<file path="config.mk">
export PLATFORM = ihp-sg13g2
export DESIGN_NAME = store_buffer
export DESIGN_NICKNAME = d
export VERILOG_FILES = /design/src/rtl/store_buffer_pkg.sv /design/src/rtl/sb_match.sv /design/src/rtl/store_buffer.sv
export SDC_FILE = /design/constraint.sdc
export NUM_CORES = 1
export LEC_CHECK = 0
export BUFFER_PORTS_ARGS = -buffer_cell sg13g2_buf_4
export CORE_MARGIN = 17
export CORE_UTILIZATION = 59
export CTS_CLUSTER_SIZE = 4
export DETAILED_ROUTE_END_ITERATION = 8
export GPL_TIMING_DRIVEN = 0
export HOLD_SLACK_MARGIN = 0.03
export PLACE_DENSITY = 0.83
export SYNTH_ARGS = -nofsm -noshare
export SYNTH_HDL_FRONTEND = slang
export SYNTH_SLANG_ARGS = --single-unit
export TNS_END_PERCENT = 50
</file>
<file path="constraint.sdc">
create_clock -name clk -period 2.05 [get_ports clk]
set_clock_uncertainty 0.15 [all_clocks]
set_input_delay 0.1025 -clock clk [delete_from_list [all_inputs] [get_ports clk]]
set_output_delay 0.1025 -clock clk [all_outputs]
set_load 0.005 [all_outputs]
</file>
<file path="src/rtl/store_buffer_pkg.sv">
// Shared memory-port encodings and the store buffer entry layout.
// The mode field layout (size [2:1], sign [0]) is also used by the data memory and control decoder.
package store_buffer_pkg;

  localparam logic [1:0] MEM_SIZE_WORD = 2'd0;
  localparam logic [1:0] MEM_SIZE_HALF = 2'd1;
  localparam logic [1:0] MEM_SIZE_BYTE = 2'd2;
  localparam logic [1:0] MEM_SIZE_BAD  = 2'd3;

  typedef struct packed {
    logic [31:0] addr;
    logic [31:0] data;
    logic [1:0]  size;
    logic [31:0] pc;
  } sb_entry_t;

  // Stores are always unsigned in the mode field.
  function automatic logic [3:0] store_mode(input logic [1:0] size);
    return {1'b0, size, 1'b0};
  endfunction

endpackage

</file>
<file path="src/rtl/sb_match.sv">
// Word-address comparator across all buffer slots, masked to the slots that hold pending stores.
// A slot is pending when its distance from head (mod DEPTH) is below count.
module sb_match #(
  parameter int DEPTH = 4,
  parameter int PTRW  = 2
) (
  input  logic [PTRW-1:0]         head_i,
  input  logic [PTRW:0]           count_i,
  input  logic [DEPTH-1:0][29:0]  waddr_i,
  input  logic [29:0]             ld_waddr_i,
  input  logic                    ld_req_i,
  output logic                    hit_o
);

  logic [PTRW-1:0] off;
  logic            hit;

  always_comb begin
    hit = 1'b0;
    off = '0;
    for (int i = 0; i < DEPTH; i++) begin
      off = PTRW'(i) - head_i;
      if (({1'b0, off} < count_i) && (waddr_i[i] == ld_waddr_i)) begin
        hit = 1'b1;
      end
    end
  end

  assign hit_o = ld_req_i && hit;

endmodule

</file>
<file path="src/rtl/store_buffer.sv">
// Posted-store FIFO between MEM stage and the data memory port; drains one store per cycle
// whenever a load does not own the port. Loads hitting a pending store word stall until it drains.
module store_buffer
  import store_buffer_pkg::*;
#(
  parameter int DEPTH = 4,
  parameter int PTRW  = 2
) (
  input  logic        clk,
  input  logic        reset,
  input  logic        st_valid,
  output logic        st_ready,
  input  logic [31:0] st_addr,
  input  logic [31:0] st_data,
  input  logic [1:0]  st_size,
  input  logic [31:0] st_pc,
  input  logic        ld_req,
  input  logic [31:0] ld_addr,
  input  logic [3:0]  ld_mode,
  output logic        ld_stall,
  output logic [31:0] mem_addr,
  output logic [3:0]  mem_mode,
  output logic        mem_we,
  output logic [31:0] mem_wdata,
  output logic [31:0] mem_pc,
  output logic        empty
);

  sb_entry_t              ent_q [DEPTH];
  logic [PTRW-1:0]        head_q, head_d, tail_q, tail_d;
  logic [PTRW:0]          count_q, count_d;
  logic [DEPTH-1:0][29:0] waddr;
  sb_entry_t              head_ent;
  logic                   full, push, pop, load_own;

  always_comb begin
    for (int i = 0; i < DEPTH; i++) begin
      waddr[i] = ent_q[i].addr[31:2];
    end
  end

  sb_match #(.DEPTH(DEPTH), .PTRW(PTRW)) u_match (
    .head_i    (head_q),
    .count_i   (count_q),
    .waddr_i   (waddr),
    .ld_waddr_i(ld_addr[31:2]),
    .ld_req_i  (ld_req),
    .hit_o     (ld_stall)
  );

  assign full     = (count_q == (PTRW+1)'(DEPTH));
  assign empty    = (count_q == '0);
  assign st_ready = !full;
  assign push     = st_valid && !full;
  assign load_own = ld_req && !ld_stall;
  // A stalled load cannot own the port, so a conflict always forces a drain.
  assign pop      = !load_own && !empty;
  assign head_ent = ent_q[head_q];

  always_comb begin
    mem_addr  = ld_addr;
    mem_mode  = ld_mode;
    mem_we    = 1'b0;
    mem_wdata = '0;
    mem_pc    = '0;
    if (!load_own && !empty) begin
      mem_addr  = head_ent.addr;
      mem_mode  = store_mode(head_ent.size);
      mem_wdata = head_ent.data;
      mem_pc    = head_ent.pc;
      mem_we    = (head_ent.size != MEM_SIZE_BAD);
    end
  end

  always_comb begin
    head_d  = pop  ? head_q + 1'b1 : head_q;
    tail_d  = push ? tail_q + 1'b1 : tail_q;
    count_d = count_q;
    if (push && !pop) count_d = count_q + 1'b1;
    if (pop && !push) count_d = count_q - 1'b1;
  end

  always_ff @(posedge clk or posedge reset) begin
    if (reset) begin
      head_q  <= '0;
      tail_q  <= '0;
      count_q <= '0;
    end else begin
      head_q  <= head_d;
      tail_q  <= tail_d;
      count_q <= count_d;
    end
  end

  // Entry payload needs no reset: only slots covered by count are ever observed.
  always_ff @(posedge clk) begin
    if (push) begin
      ent_q[tail_q] <= '{addr: st_addr, data: st_data, size: st_size, pc: st_pc};
    end
  end

endmodule
</file>
* Word level (Yosys, flattened, before mapping) *
Memories as Yosys holds them, arrays and structs flattened.
Index checks and enable logic that the tools add are counted.

word-level totals
  flip-flop bits (word level) = 7
  memory bits (writable) = 392
  output and inout bits = 104
  word-level logic and storage cells = 53
  memories = 1

memory list
  memory  depth  bits a word  rd ports  clocked after Yosys merged registers in  write ports  RTL line            RTL
  ent_q   4      98           5         0                                        1            store_buffer.sv:29  sb_entry_t ent_q [DEPTH];

cells by class
  add/subtract/negate cells = 8
  order comparisons = 4
  equality and inequality tests = 6
  muxes and demuxes = 13
  reduce and logical (&&, ||, !) cells = 18

operators by type and width
  cell                                                                number
  30-bit equality test                                                4
  32-bit 2-to-1 mux                                                   3
  2-bit by 3-bit less-than comparator with 1-bit output               4
  1-bit logical AND                                                   10
  1-bit 2-to-1 mux                                                    7
  1-bit logical NOT                                                   6
  3-bit 2-to-1 mux                                                    2
  2-bit by 1-bit adder with 2-bit output, second input constant       2
  4-bit 2-to-1 mux                                                    1
  1-bit by 2-bit subtractor with 2-bit output, first input constant   2
  2-bit subtractor, first input constant                              2
  3-bit by 1-bit adder with 3-bit output, second input constant       1
  3-bit equality test, second input constant                          1
  3-bit logical NOT                                                   1
  3-bit by 1-bit subtractor with 3-bit output, second input constant  1
  2-bit != test, second input constant                                1
  2-bit nonzero test                                                  1

* Logic depth before layout (Yosys ltp) *
Gate-level depths: netlist (run 1).

  word-level depth = 16
  mapped depth = 12

* By module *
From an unflattened synthesis (run 1), not the netlist that was laid out.

unflattened totals
  cells, all modules = 1,295
  area, all modules = 35,841.5 sq um

by module, submodules not included
  module        instances  cells an instance  area each (sq um)  seq. area each (sq um)
  store_buffer  1          1,117              33,463.0           19,546.5
  sb_match      1          178                2,378.5            0.0

* Worst setup path after synthesis (run 1) *
Ideal clock, no wire load.

  kind = flip-flop to output port
  start = register count_q[2]
  end = output mem_addr[10]
  data arrival time = 1.463 ns
  required time = 1.798 ns
  setup slack = 0.335 ns
  cell stages (with the launch flop) = 13
  cells stage by stage = dfrbpq_1 > buf_8 > nor3_2 > buf_8 > nor4_2 > nand4_1 > nor4_2 > nor4_2 > buf_8 > a21oi_2 > buf_16 > buf_16 > mux2_1

between the ends
  elaborated cells between the ends (all ways) = 20
  those cells by class = 4 x order compare; 5 x mux; 11 x reduce/logical

RTL lines
  item                      RTL line            RTL
  start: declaration        store_buffer.sv:31  logic [PTRW:0] count_q, count_d;
  start signal: assignment  store_buffer.sv:91  count_q <= count_d;
  3-bit logical NOT         store_buffer.sv:52  assign empty = (count_q == '0);
  via empty                 store_buffer.sv:26  output logic empty
  1-bit logical NOT         store_buffer.sv:66  if (!load_own && !empty) begin
  1-bit logical AND         store_buffer.sv:66
  32-bit 2-to-1 mux         store_buffer.sv:66
  end: declaration          store_buffer.sv:21  output logic [31:0] mem_addr,

The timed path passes the listed nets, and every way through them passes these cells.

==> impl_metrics.ini, run 1 <==
[timing]
drv_fanout = 1
finalCritPeriodShare_pct = 127
max-slew-margin-rel_pct = 81.2
setup_slack_ns = -0.548
clock.fmax_ghz = 0.385
hold_violations = 0
drv_slew = 0
min_period_ns = 2.60
rsz0062_at_grt = true
finalSetupViolCount = 120
max_slew.worst_pin.slew_ns = 0.471

[cts]
root_buffer = buf_8
cts_buffer_depth = 3
cts_buffers = 117
cts_tree = done
clock-sinks = 399
clk_latency_ns = 0.42
h-tree-depth = 4
clkTransAtPathRegs_ns = 0.02

[setup_path]
critPathLaunchType = flop
arrival_ns = 2.35
path_class = reg -> out
crit_chain = xor2_1 -> buf_4 -> nor4_1 -> nand4_1 -> nor3_2 -> nor4_2 -> buf_8 -> buf_16 -> a21oi_2 -> buf_16 -> buf_16 -> buf_16 -> buf_16 -> mux2_2 -> buf_8
critPathMaxFanout = 8
crit_required_ns = 1.80
critPathMostFrequentCell = buf_16
max_stage_delay_ns = 0.21
endpoint_kind = output pin
critPathTopFamily = buffers and inverters
path_buf_inv = 8
cpMaxStageDelayCell = nand4_1

[die]
row_count = 65
die_area_um2 = 80600
initial_core_util_pct = 60.1
taps = 0
die_h_um = 284
pin_count = 242
die_w_um = 284
core_area_um2 = 61300

[global_route]
grt_max_degree = 17
antenna_found_initial = 0
grt_pass1_wl_um = 129000
grt_pass1_vias = 15700
grt.total_usage_pct = 14.1
grt-ovfl-total = 0

[route]
routed_wirelength_um = 90300
via_per_inst = 6.25
vias = 14800
firstDrtPassIters = 5
drcViolationCount = 0
ant_nets = 0
avgRoutedWirePerCell_um = 38.0
drt_iter0_markers = 1014

[final_layout]
layout_commonest_cell = mux2_1
fin_area_um2 = 52500
nNetsFinal = 2501
drive_above_1_share_pct = 24.3
antenna_cells = 0
nFillCells = 1614
layoutNonFillerInstCount = 2374
final_cell_mix = mux2_1 (423), tiehi (392), dfrbpq_1 (389), buf_4 (229), buf_16 (141)
postLayoutCoreUtil_pct = 85.6
syn2layout_area_growth_pct = 42.5

[synthesis]
synth_area_per_cell_um2 = 26.5
synth-seq-cells = 399
yosys.cell_types.count = 31
synth_area_um2 = 36900
netlist_instances = 1392
yosysWarnings = 1
seq_area_frac_synth_pct = 53.0

[run_status]
violations = fanout limit, setup timing
outcome = finished, violations left

[power]
leakage_uw = 1.18
cellPowerDensity_nw_per_um2 = 842
vdd_drop_max_mv = 43.1

[placement]
place_inst = 2068
port_buffers = 209
hpwl_um = 59100
place_area_um2 = 43300
globalplace.congestion = 0.554

[hold_path]
hold_class = in -> reg

[run]
max-cap-violations = 0
[tightest hold or removal path, stage by stage]
cell           delay, ns
dlygate4sd3_1       0.36
buf_4               0.08
mux2_1              0.10
[cells in the mapped netlist]
cell,number,share of area [%]
a21o_1,2,0.069
a21oi_1,7,0.17
a21oi_2,3,0.12
a221oi_1,2,0.079
and2_1,68,1.7
and4_1,2,0.079
buf_1,28,0.55
buf_16,4,0.49
buf_2,34,0.84
buf_4,26,1.0
buf_8,31,2.0
dfrbpq_1,399,53
inv_1,8,0.12
mux2_1,426,21
mux4_1,99,10
nand2_1,7,0.14
nand3_1,3,0.074
nand4_1,20,0.59
nor2_1,20,0.39
nor2_2,1,0.030
nor2b_1,2,0.049
nor3_1,10,0.25
nor3_2,3,0.13
nor4_1,52,1.5
nor4_2,5,0.30
o21ai_1,1,0.025
or3_1,1,0.034
or4_1,1,0.039
tiehi,1,0.020
xnor2_1,8,0.32
xor2_1,118,4.6
[power breakdown]
part | internal, uW | switching, uW | total, uW
clock | 9050 | 3280 | 12300
sequential | 16000 | 1860 | 17900
combinational | 8520 | 5520 | 14000
[per-stage QoR]
| stage | TNS, ns | setup slack (ns) | total power (uW) | hold WS, ns |
|---|---|---|---|---|
| final | -49.93 | -0.548 | 44200 | 0.116 |
| after global routing | -66.79 | -0.653 | 45600 | 0.0750 |
| after CTS | -43.41 | -0.517 | 43500 | 0.0690 |
| after detailed placement | -144.09 | -1.42 | 30000 | 0.159 |
| after global placement | -0.00610 | -0.00610 | 29300 | 0.157 |
| after floorplan | 0 | 0.335 | 25700 | 0.0816 |
[layer usage]
metal | up-vias | track usage (%) | wire [um]
Metal5 | - | 0 | 100
Metal4 | 22 | 1.04 | 4950
Metal3 | 559 | 20.8 | 36800
Metal2 | 7156 | 36.4 | 48500
Metal1 | 7102 | - | -
[cell type report]
type                       instances  area [um^2]  area share (%)
multi-input combinational        861        15700            29.9
inverter                           8         43.5          0.0829
timing repair buffer             463         6680            12.7
clock inverter                     1         5.44          0.0104
buffer                           121         1830            3.48
clock buffer                     129         5830            11.1
sequential                       399        19600            37.3
tie                              392         2840            5.42
[final timing paths]
| check | endpoint | cells after the start | slack [ns] | startpoint |
|---|---|---|---|---|
| setup reg to reg | ent_q[3][45] | 13 | -0.04 | count_q[0] |
| setup / recovery | mem_addr[30] | 15 | -0.55 | ent_q[1][77] |
| hold / removal | ent_q[2][76] | 3 | 0.12 | st_addr[10] |
| min in group asynchronous | head_q[0] | 3 | 0.31 | reset |
| hold reg to reg | ent_q[2][11] | 1 | 0.16 | ent_q[2][11] |
| max in group asynchronous | count_q[2] | 3 | 1.41 | reset |
[cells by family (layout without fill, tap and decap cells)]
logic type      Yosys count  after routing  synth area share (%)
simple gates            195            195                  5.31
compound gates           15             15                 0.463
mux                     525            525                  31.2
flops                   399            399                  53.0
xor+xnor                126            126                  4.96
buf+inv                 131            722                  5.01
other cells               1            392                0.0197
[state kept, by name (all words and copies together) (netlist names)]
| name | count |
|---|---|
| tail_q | 2 |
| head_q | 2 |
| ent_q | 392 |
| count_q | 3 |
[timing repair]
action / CTS / global route
gates resized for setup: 155 / 47
hold buffers: 101 / 0
endpoints found under the setup margin: 433 / 385
setup buffers: 67 / 18
endpoints found under the hold margin: 404 / 0
pin swaps: 47 / 34
(Power assumes the default switching activity.)
==> run 2, diff against run 1 <==
--- a/config.mk
+++ b/config.mk
@@ -6,13 +6,15 @@
 export NUM_CORES = 1
 export LEC_CHECK = 0
 export BUFFER_PORTS_ARGS = -buffer_cell sg13g2_buf_4
+export CELL_PAD_IN_SITES_DETAIL_PLACEMENT = 1
+export CELL_PAD_IN_SITES_GLOBAL_PLACEMENT = 1
 export CORE_MARGIN = 17
-export CORE_UTILIZATION = 59
+export CORE_UTILIZATION = 31
 export CTS_CLUSTER_SIZE = 4
 export DETAILED_ROUTE_END_ITERATION = 8
 export GPL_TIMING_DRIVEN = 0
 export HOLD_SLACK_MARGIN = 0.03
-export PLACE_DENSITY = 0.83
+export PLACE_DENSITY_LB_ADDON = 0.1
 export SYNTH_ARGS = -nofsm -noshare
 export SYNTH_HDL_FRONTEND = slang
 export SYNTH_SLANG_ARGS = --single-unit
==> run 2 against run 1 <==
Net effect: the run still ends with fanout limit, setup timing unresolved; setup slack better by 0.057 ns; sequential cell count stayed put; power is 0.53% lower; combinational power hardly changed; final cell count is 0.55% lower; die area is 78% higher; critical path depth stayed put.
==> impl_metrics.ini, run 2 (same netlist as run 1, synthesis figures left out) <==
[run_status]
outcome = finished, violations left
violations = fanout limit, setup timing

[final_layout]
nNetsFinal = 2488
fin_area_um2 = 52600
largestRegisters = ent_q (392), count_q (3)
nFillCells = 7122
largest_register_ff_count = 392
antenna_cells = 0
layoutNonFillerInstCount = 2361
layout_commonest_cell = mux2_1
largest_register = ent_q
syn2layout_area_growth_pct = 42.7
drive_above_1_share_pct = 23.8
final_cell_mix = mux2_1 (422), tiehi (392), dfrbpq_1 (390), buf_4 (218), buf_16 (147)
postLayoutCoreUtil_pct = 44.9

[route]
dr_wl_metal4_um = 1780
ant_nets = 0
wl_metal3_um = 43400
via_per_inst = 5.67
wirelength_metal2_um = 46600
firstDrtPassIters = 4
routed_wirelength_um = 91800
drcViolationCount = 0
drt_iter0_markers = 440
vias = 13400
avgRoutedWirePerCell_um = 38.9

[setup_path]
path_buf_inv = 8
r2r-end = head_q[0]
cpMaxStageDelayCell = dfrbpq_2
endpoint_kind = output pin
path_class = reg -> out
critPathLaunchType = flop
critPathMaxFanout = 8
crit_required_ns = 1.80
reg2reg_from = ent_q[1][78]
critPathTopFamily = buffers and inverters
max_stage_delay_ns = 0.20
arrival_ns = 2.29
r2r_slack_ns = 0.03
worstRegToRegCells = 14
crit_chain = xor2_1 -> buf_1 -> nor4_2 -> nand4_1 -> nor3_2 -> nor4_2 -> buf_8 -> buf_16 -> a21oi_2 -> buf_16 -> buf_16 -> buf_16 -> buf_16 -> mux2_2 -> buf_8
critPathMostFrequentCell = buf_16

[hold_path]
hold_class = reg -> reg
hp-start = ent_q[1][8]
hold_path_end = ent_q[1][8]
holdPathStages = 1

[power]
vdd_drop_max_mv = 24.7
cellPowerDensity_nw_per_um2 = 836
leakage_uw = 4.38

[cts]
cts_buffer_depth = 3
clkTransAtPathRegs_ns = 0.02
clock-sinks = 399
root_buffer = buf_16
clk_latency_ns = 0.35
cts_tree = done
cts_buffers = 117
h-tree-depth = 4

[global_route]
antenna_found_initial = 0
grt_pass1_vias = 15600
grt_pass1_wl_um = 132000
grt.total_usage_pct = 8.37
grt_max_degree = 17
grt-ovfl-total = 0

[die]
pin_count = 242
row_count = 90
die_w_um = 379
core_area_um2 = 117000
die_h_um = 379
die_area_um2 = 143000
taps = 0
initial_core_util_pct = 31.5

[timing]
max-slew-margin-rel_pct = 80.7
finalCritPeriodShare_pct = 124
clock.fmax_ghz = 0.394
min_period_ns = 2.54
drv_fanout = 1
hold_violations = 0
setup_slack_ns = -0.490
rsz0062_at_grt = true
drv_slew = 0
holdWs_ns = 0.164
finalSetupViolCount = 102
max_slew.worst_pin.slew_ns = 0.484

[placement]
hpwl_um = 69600
globalplace.congestion = 0.512
pre_cts_slack_ns = -1.56
place_inst = 2068
place_area_um2 = 43300
port_buffers = 209

[run]
max-cap-violations = 0
[run 2: cell count changes in the layout (fill, tap and decap cells not counted), sizes merged]
cell  delta
buf     -13
[run 2: area by class of cell]
cell class / count / area [um^2] / share of cell area (%)
Buffer: 121 / 1850 / 3.52
Clock buffer: 129 / 5850 / 11.1
Clock inverter: 1 / 5.44 / 0.0103
Inverter: 8 / 43.5 / 0.0828
Multi-Input combinational cell: 861 / 15600 / 29.7
Sequential cell: 399 / 19600 / 37.2
Tie cell: 392 / 2840 / 5.41
Timing Repair Buffer: 450 / 6800 / 12.9
[run 2: metrics by stage]
step | total power (uW) | TNS, ns
after global placement | 30100 | -1.22
after CTS | 44100 | -50.01
after floorplan | 25700 | 0
after global routing | 46000 | -65.62
final | 44000 | -42.39
after detailed placement | 30600 | -193.98
[run 2: per-layer routing]
| layer | part of all wire (%) | global-route usage [%] |
|---|---|---|
| Metal5 | 0.023 | 0 |
| Metal4 | 1.9 | 0.137 |
| Metal3 | 47 | 14.5 |
| Metal2 | 51 | 19.2 |
[run 2: worst max path at each step]
stage / startpoint / endpoint / slack (ns) / cells after the start
after floorplan: count_q[2] / mem_addr[10] / 0.33 / 12
after global placement: count_q[2] / mem_addr[24] / -0.08 / 13
after detailed placement: count_q[2] / mem_addr[30] / -1.56 / 17
after CTS: ent_q[2][95] / mem_addr[23] / -0.57 / 14
after global routing: ent_q[2][83] / mem_addr[24] / -0.70 / 14
final: ent_q[1][78] / mem_addr[24] / -0.49 / 15
[run 2: power by group]
part / switching, uW / internal, uW
logic: 5320 / 8670
clock network: 3310 / 9080
registers: 1600 / 16000
total: 10200 / 33700
[run 2: worst register-to-register path: stages (launching register included)]
cell      delay [ns]
dfrbpq_2        0.20
xor2_1          0.15
buf_1           0.12
nor4_2          0.13
nand4_1         0.20
nor3_2          0.14
nor4_2          0.08
buf_8           0.09
buf_16          0.07
a21oi_2         0.10
buf_16          0.11
buf_16          0.09
buf_16          0.08
buf_16          0.07
xnor2_1         0.09
[run 2: what timing repair did]
action	in CTS	in global routing
pin swaps	36	15
setup buffers	56	10
hold endpoints to repair	404	0
hold buffers	101	0
endpoints found under the setup margin	433	304
gates resized for setup	148	53
==> run 3, diff against run 2 <==
--- a/config.mk
+++ b/config.mk
@@ -8,7 +8,7 @@
 export BUFFER_PORTS_ARGS = -buffer_cell sg13g2_buf_4
 export CELL_PAD_IN_SITES_DETAIL_PLACEMENT = 1
 export CELL_PAD_IN_SITES_GLOBAL_PLACEMENT = 1
-export CORE_MARGIN = 17
+export CORE_MARGIN = 20
 export CORE_UTILIZATION = 31
 export CTS_CLUSTER_SIZE = 4
 export DETAILED_ROUTE_END_ITERATION = 8
==> run 3 against run 2 <==
Net effect: the flow still finishes with violations (fanout limit, setup timing); die area is 3.2% higher; sequential share of layout area is 0.48 points higher; sequential power hardly changed; highest routed layer unchanged; hold slack hardly changed; sequential cell count stayed put; first-iteration DRC count is 26% higher; largest cell class unchanged; power is 1.3% lower; non-clock buffer count is 20 lower; core utilization is 0.66 points lower; setup slack worse by 0.044 ns; largest power group unchanged; critical path depth is 4 higher.
==> impl_metrics.ini, run 3 (same netlist as run 1, synthesis figures left out) <==
[final_layout]
multiInputGateArea_um2 = 15500
nNetsFinal = 2468
area.sequential_um2 = 19600
largest_register = ent_q
largest_register_ff_count = 392
syn2layout_area_growth_pct = 40.8
final_cell_mix = mux2_1 (423), dfrbpq_1 (395), tiehi (392), buf_4 (239), buf_16 (142)
nFillCells = 7122
antenna_cells = 0
drive_above_1_share_pct = 22.4
layout_commonest_cell = mux2_1
fin_area_um2 = 51900
largestRegisters = ent_q (392), count_q (3)

[setup_path]
r2r_slack_ns = -0.11
crit_required_ns = 1.80
path_class = reg -> out
endpoint_kind = output pin
critPathLaunchType = flop
arrival_ns = 2.33
critPathMaxFanout = 3

[timing]
drv_slew = 0
clock.fmax_ghz = 0.387
finalCritPeriodShare_pct = 126
finalSetupViolCount = 124
max_slew.worst_pin.slew_ns = 0.490
tns_ns = -43.39
rsz0062_at_grt = true
setup_slack_ns = -0.535
hold_violations = 0
min_period_ns = 2.58
holdWs_ns = 0.163
drv_fanout = 1
max-slew-margin-rel_pct = 80.5

[route]
vias = 13300
drcViolationCount = 0
firstDrtPassIters = 4
drt_iter0_markers = 555
ant_nets = 0
avgRoutedWirePerCell_um = 39.0
routed_wirelength_um = 91300
via_per_inst = 5.67

[die]
die_area_um2 = 148000
die_h_um = 385
initial_core_util_pct = 31.4
core_area_um2 = 117000
pin_count = 242
die_w_um = 385
row_count = 90
taps = 0

[global_route]
grt_pass1_wl_um = 131000
grt_pass1_vias = 15100
antenna_found_initial = 0
grt_max_degree = 17
grt.total_usage_pct = 8.01
grt-ovfl-total = 0

[power]
vdd_drop_max_mv = 14.5
cellPowerDensity_nw_per_um2 = 836
leakage_uw = 4.43

[run_status]
outcome = finished, violations left
violations = fanout limit, setup timing

[placement]
port_buffers = 209
globalplace.congestion = 0.524
pre_cts_slack_ns = -1.54
hpwl_um = 70200
place_area_um2 = 43300

[cts]
cts_buffers = 117
h-tree-depth = 4
clkTransAtPathRegs_ns = 0.02
clk_latency_ns = 0.35
cts_tree = done
clock-sinks = 399
cts_buffer_depth = 3
root_buffer = buf_16

[hold_path]
hold_class = reg -> reg

[run]
max-cap-violations = 0
==> run 3: cell types whose count changed in the layout (fill, tap and decap cells not counted), moves of 10 or more <==
cell / previous run / this run
buf_8: 75 / 50
buf_4: 218 / 239
and2_1: 41 / 56
and2_2: 27 / 12
buf_1: 105 / 95
==> run 3: repair_timing <==
action                                  4_1_cts  5_1_grt
pin swaps                                    14       12
gates resized for setup                     106       39
endpoints found under the hold margin       403        0
setup buffers                                13       37
endpoints found under the setup margin      434      326
hold buffers                                101        0
==> run 3: worst paths after layout <==
kind                         startpoint      endpoint  depth (start not counted)
setup / recovery           ent_q[2][78]      ld_stall                         19
hold / removal             ent_q[2][38]  ent_q[2][38]                          1
setup reg to reg             count_q[0]  ent_q[3][96]                         14
hold reg to reg            ent_q[2][38]  ent_q[2][38]                          1
max in group asynchronous         reset    count_q[0]                          3
min in group asynchronous         reset    count_q[1]                          3
==> run 3: area by class of cell <==
type	instances	share of cell area (%)
repair buffers	430	12.0
clock inverters	1	0.0105
tie cells	392	5.48
inverters	8	0.0839
flip-flops and latches	399	37.7
clock buffers	129	11.3
multi-input cells	861	30.0
plain buffers	121	3.52
==> run 3: per-layer routing <==
metal   global-route usage [%]  vias to the layer above  wire length [um]  share of wire [%]
Metal1                       -                     7063                 -                  -
Metal2                    18.6                     6080             46900                 51
Metal3                    13.8                      134             43100                 47
Metal4                   0.110                        2              1260                1.4
Metal5                       0                        -                31              0.034
==> run 3: report_power, final <==
part,internal (uW),switching (uW)
Combinational,8230,5200
Sequential,16000,1590
Clock,9090,3320
Total,33300,10100
==> run 3: worst max-delay path: stages, from the launching register on <==
cell and delay, ns:
dfrbpq_2 0.19, xor2_1 0.16, buf_1 0.11, buf_1 0.07, buf_1 0.06, buf_1 0.07
buf_1 0.07, buf_1 0.07, buf_1 0.06, buf_1 0.07, buf_1 0.07, buf_1 0.07
buf_1 0.08, buf_1 0.09, nor2_2 0.05, nand4_1 0.16, or4_1 0.24, nand3_1 0.08
and2_2 0.14, buf_8 0.08
==> run 3: per-stage QoR <==
| step | cells | util [%] | total power (uW) |
|---|---|---|---|
| after floorplan | 1783 | - | 25700 |
| after global placement | 1992 | 36.4 | 30100 |
| after detailed placement | 2068 | 36.9 | 30500 |
| after CTS | 2305 | 43.9 | 43600 |
| after global routing | 2341 | 44.3 | 45400 |
| final | 2341 | 44.3 | 43400 |
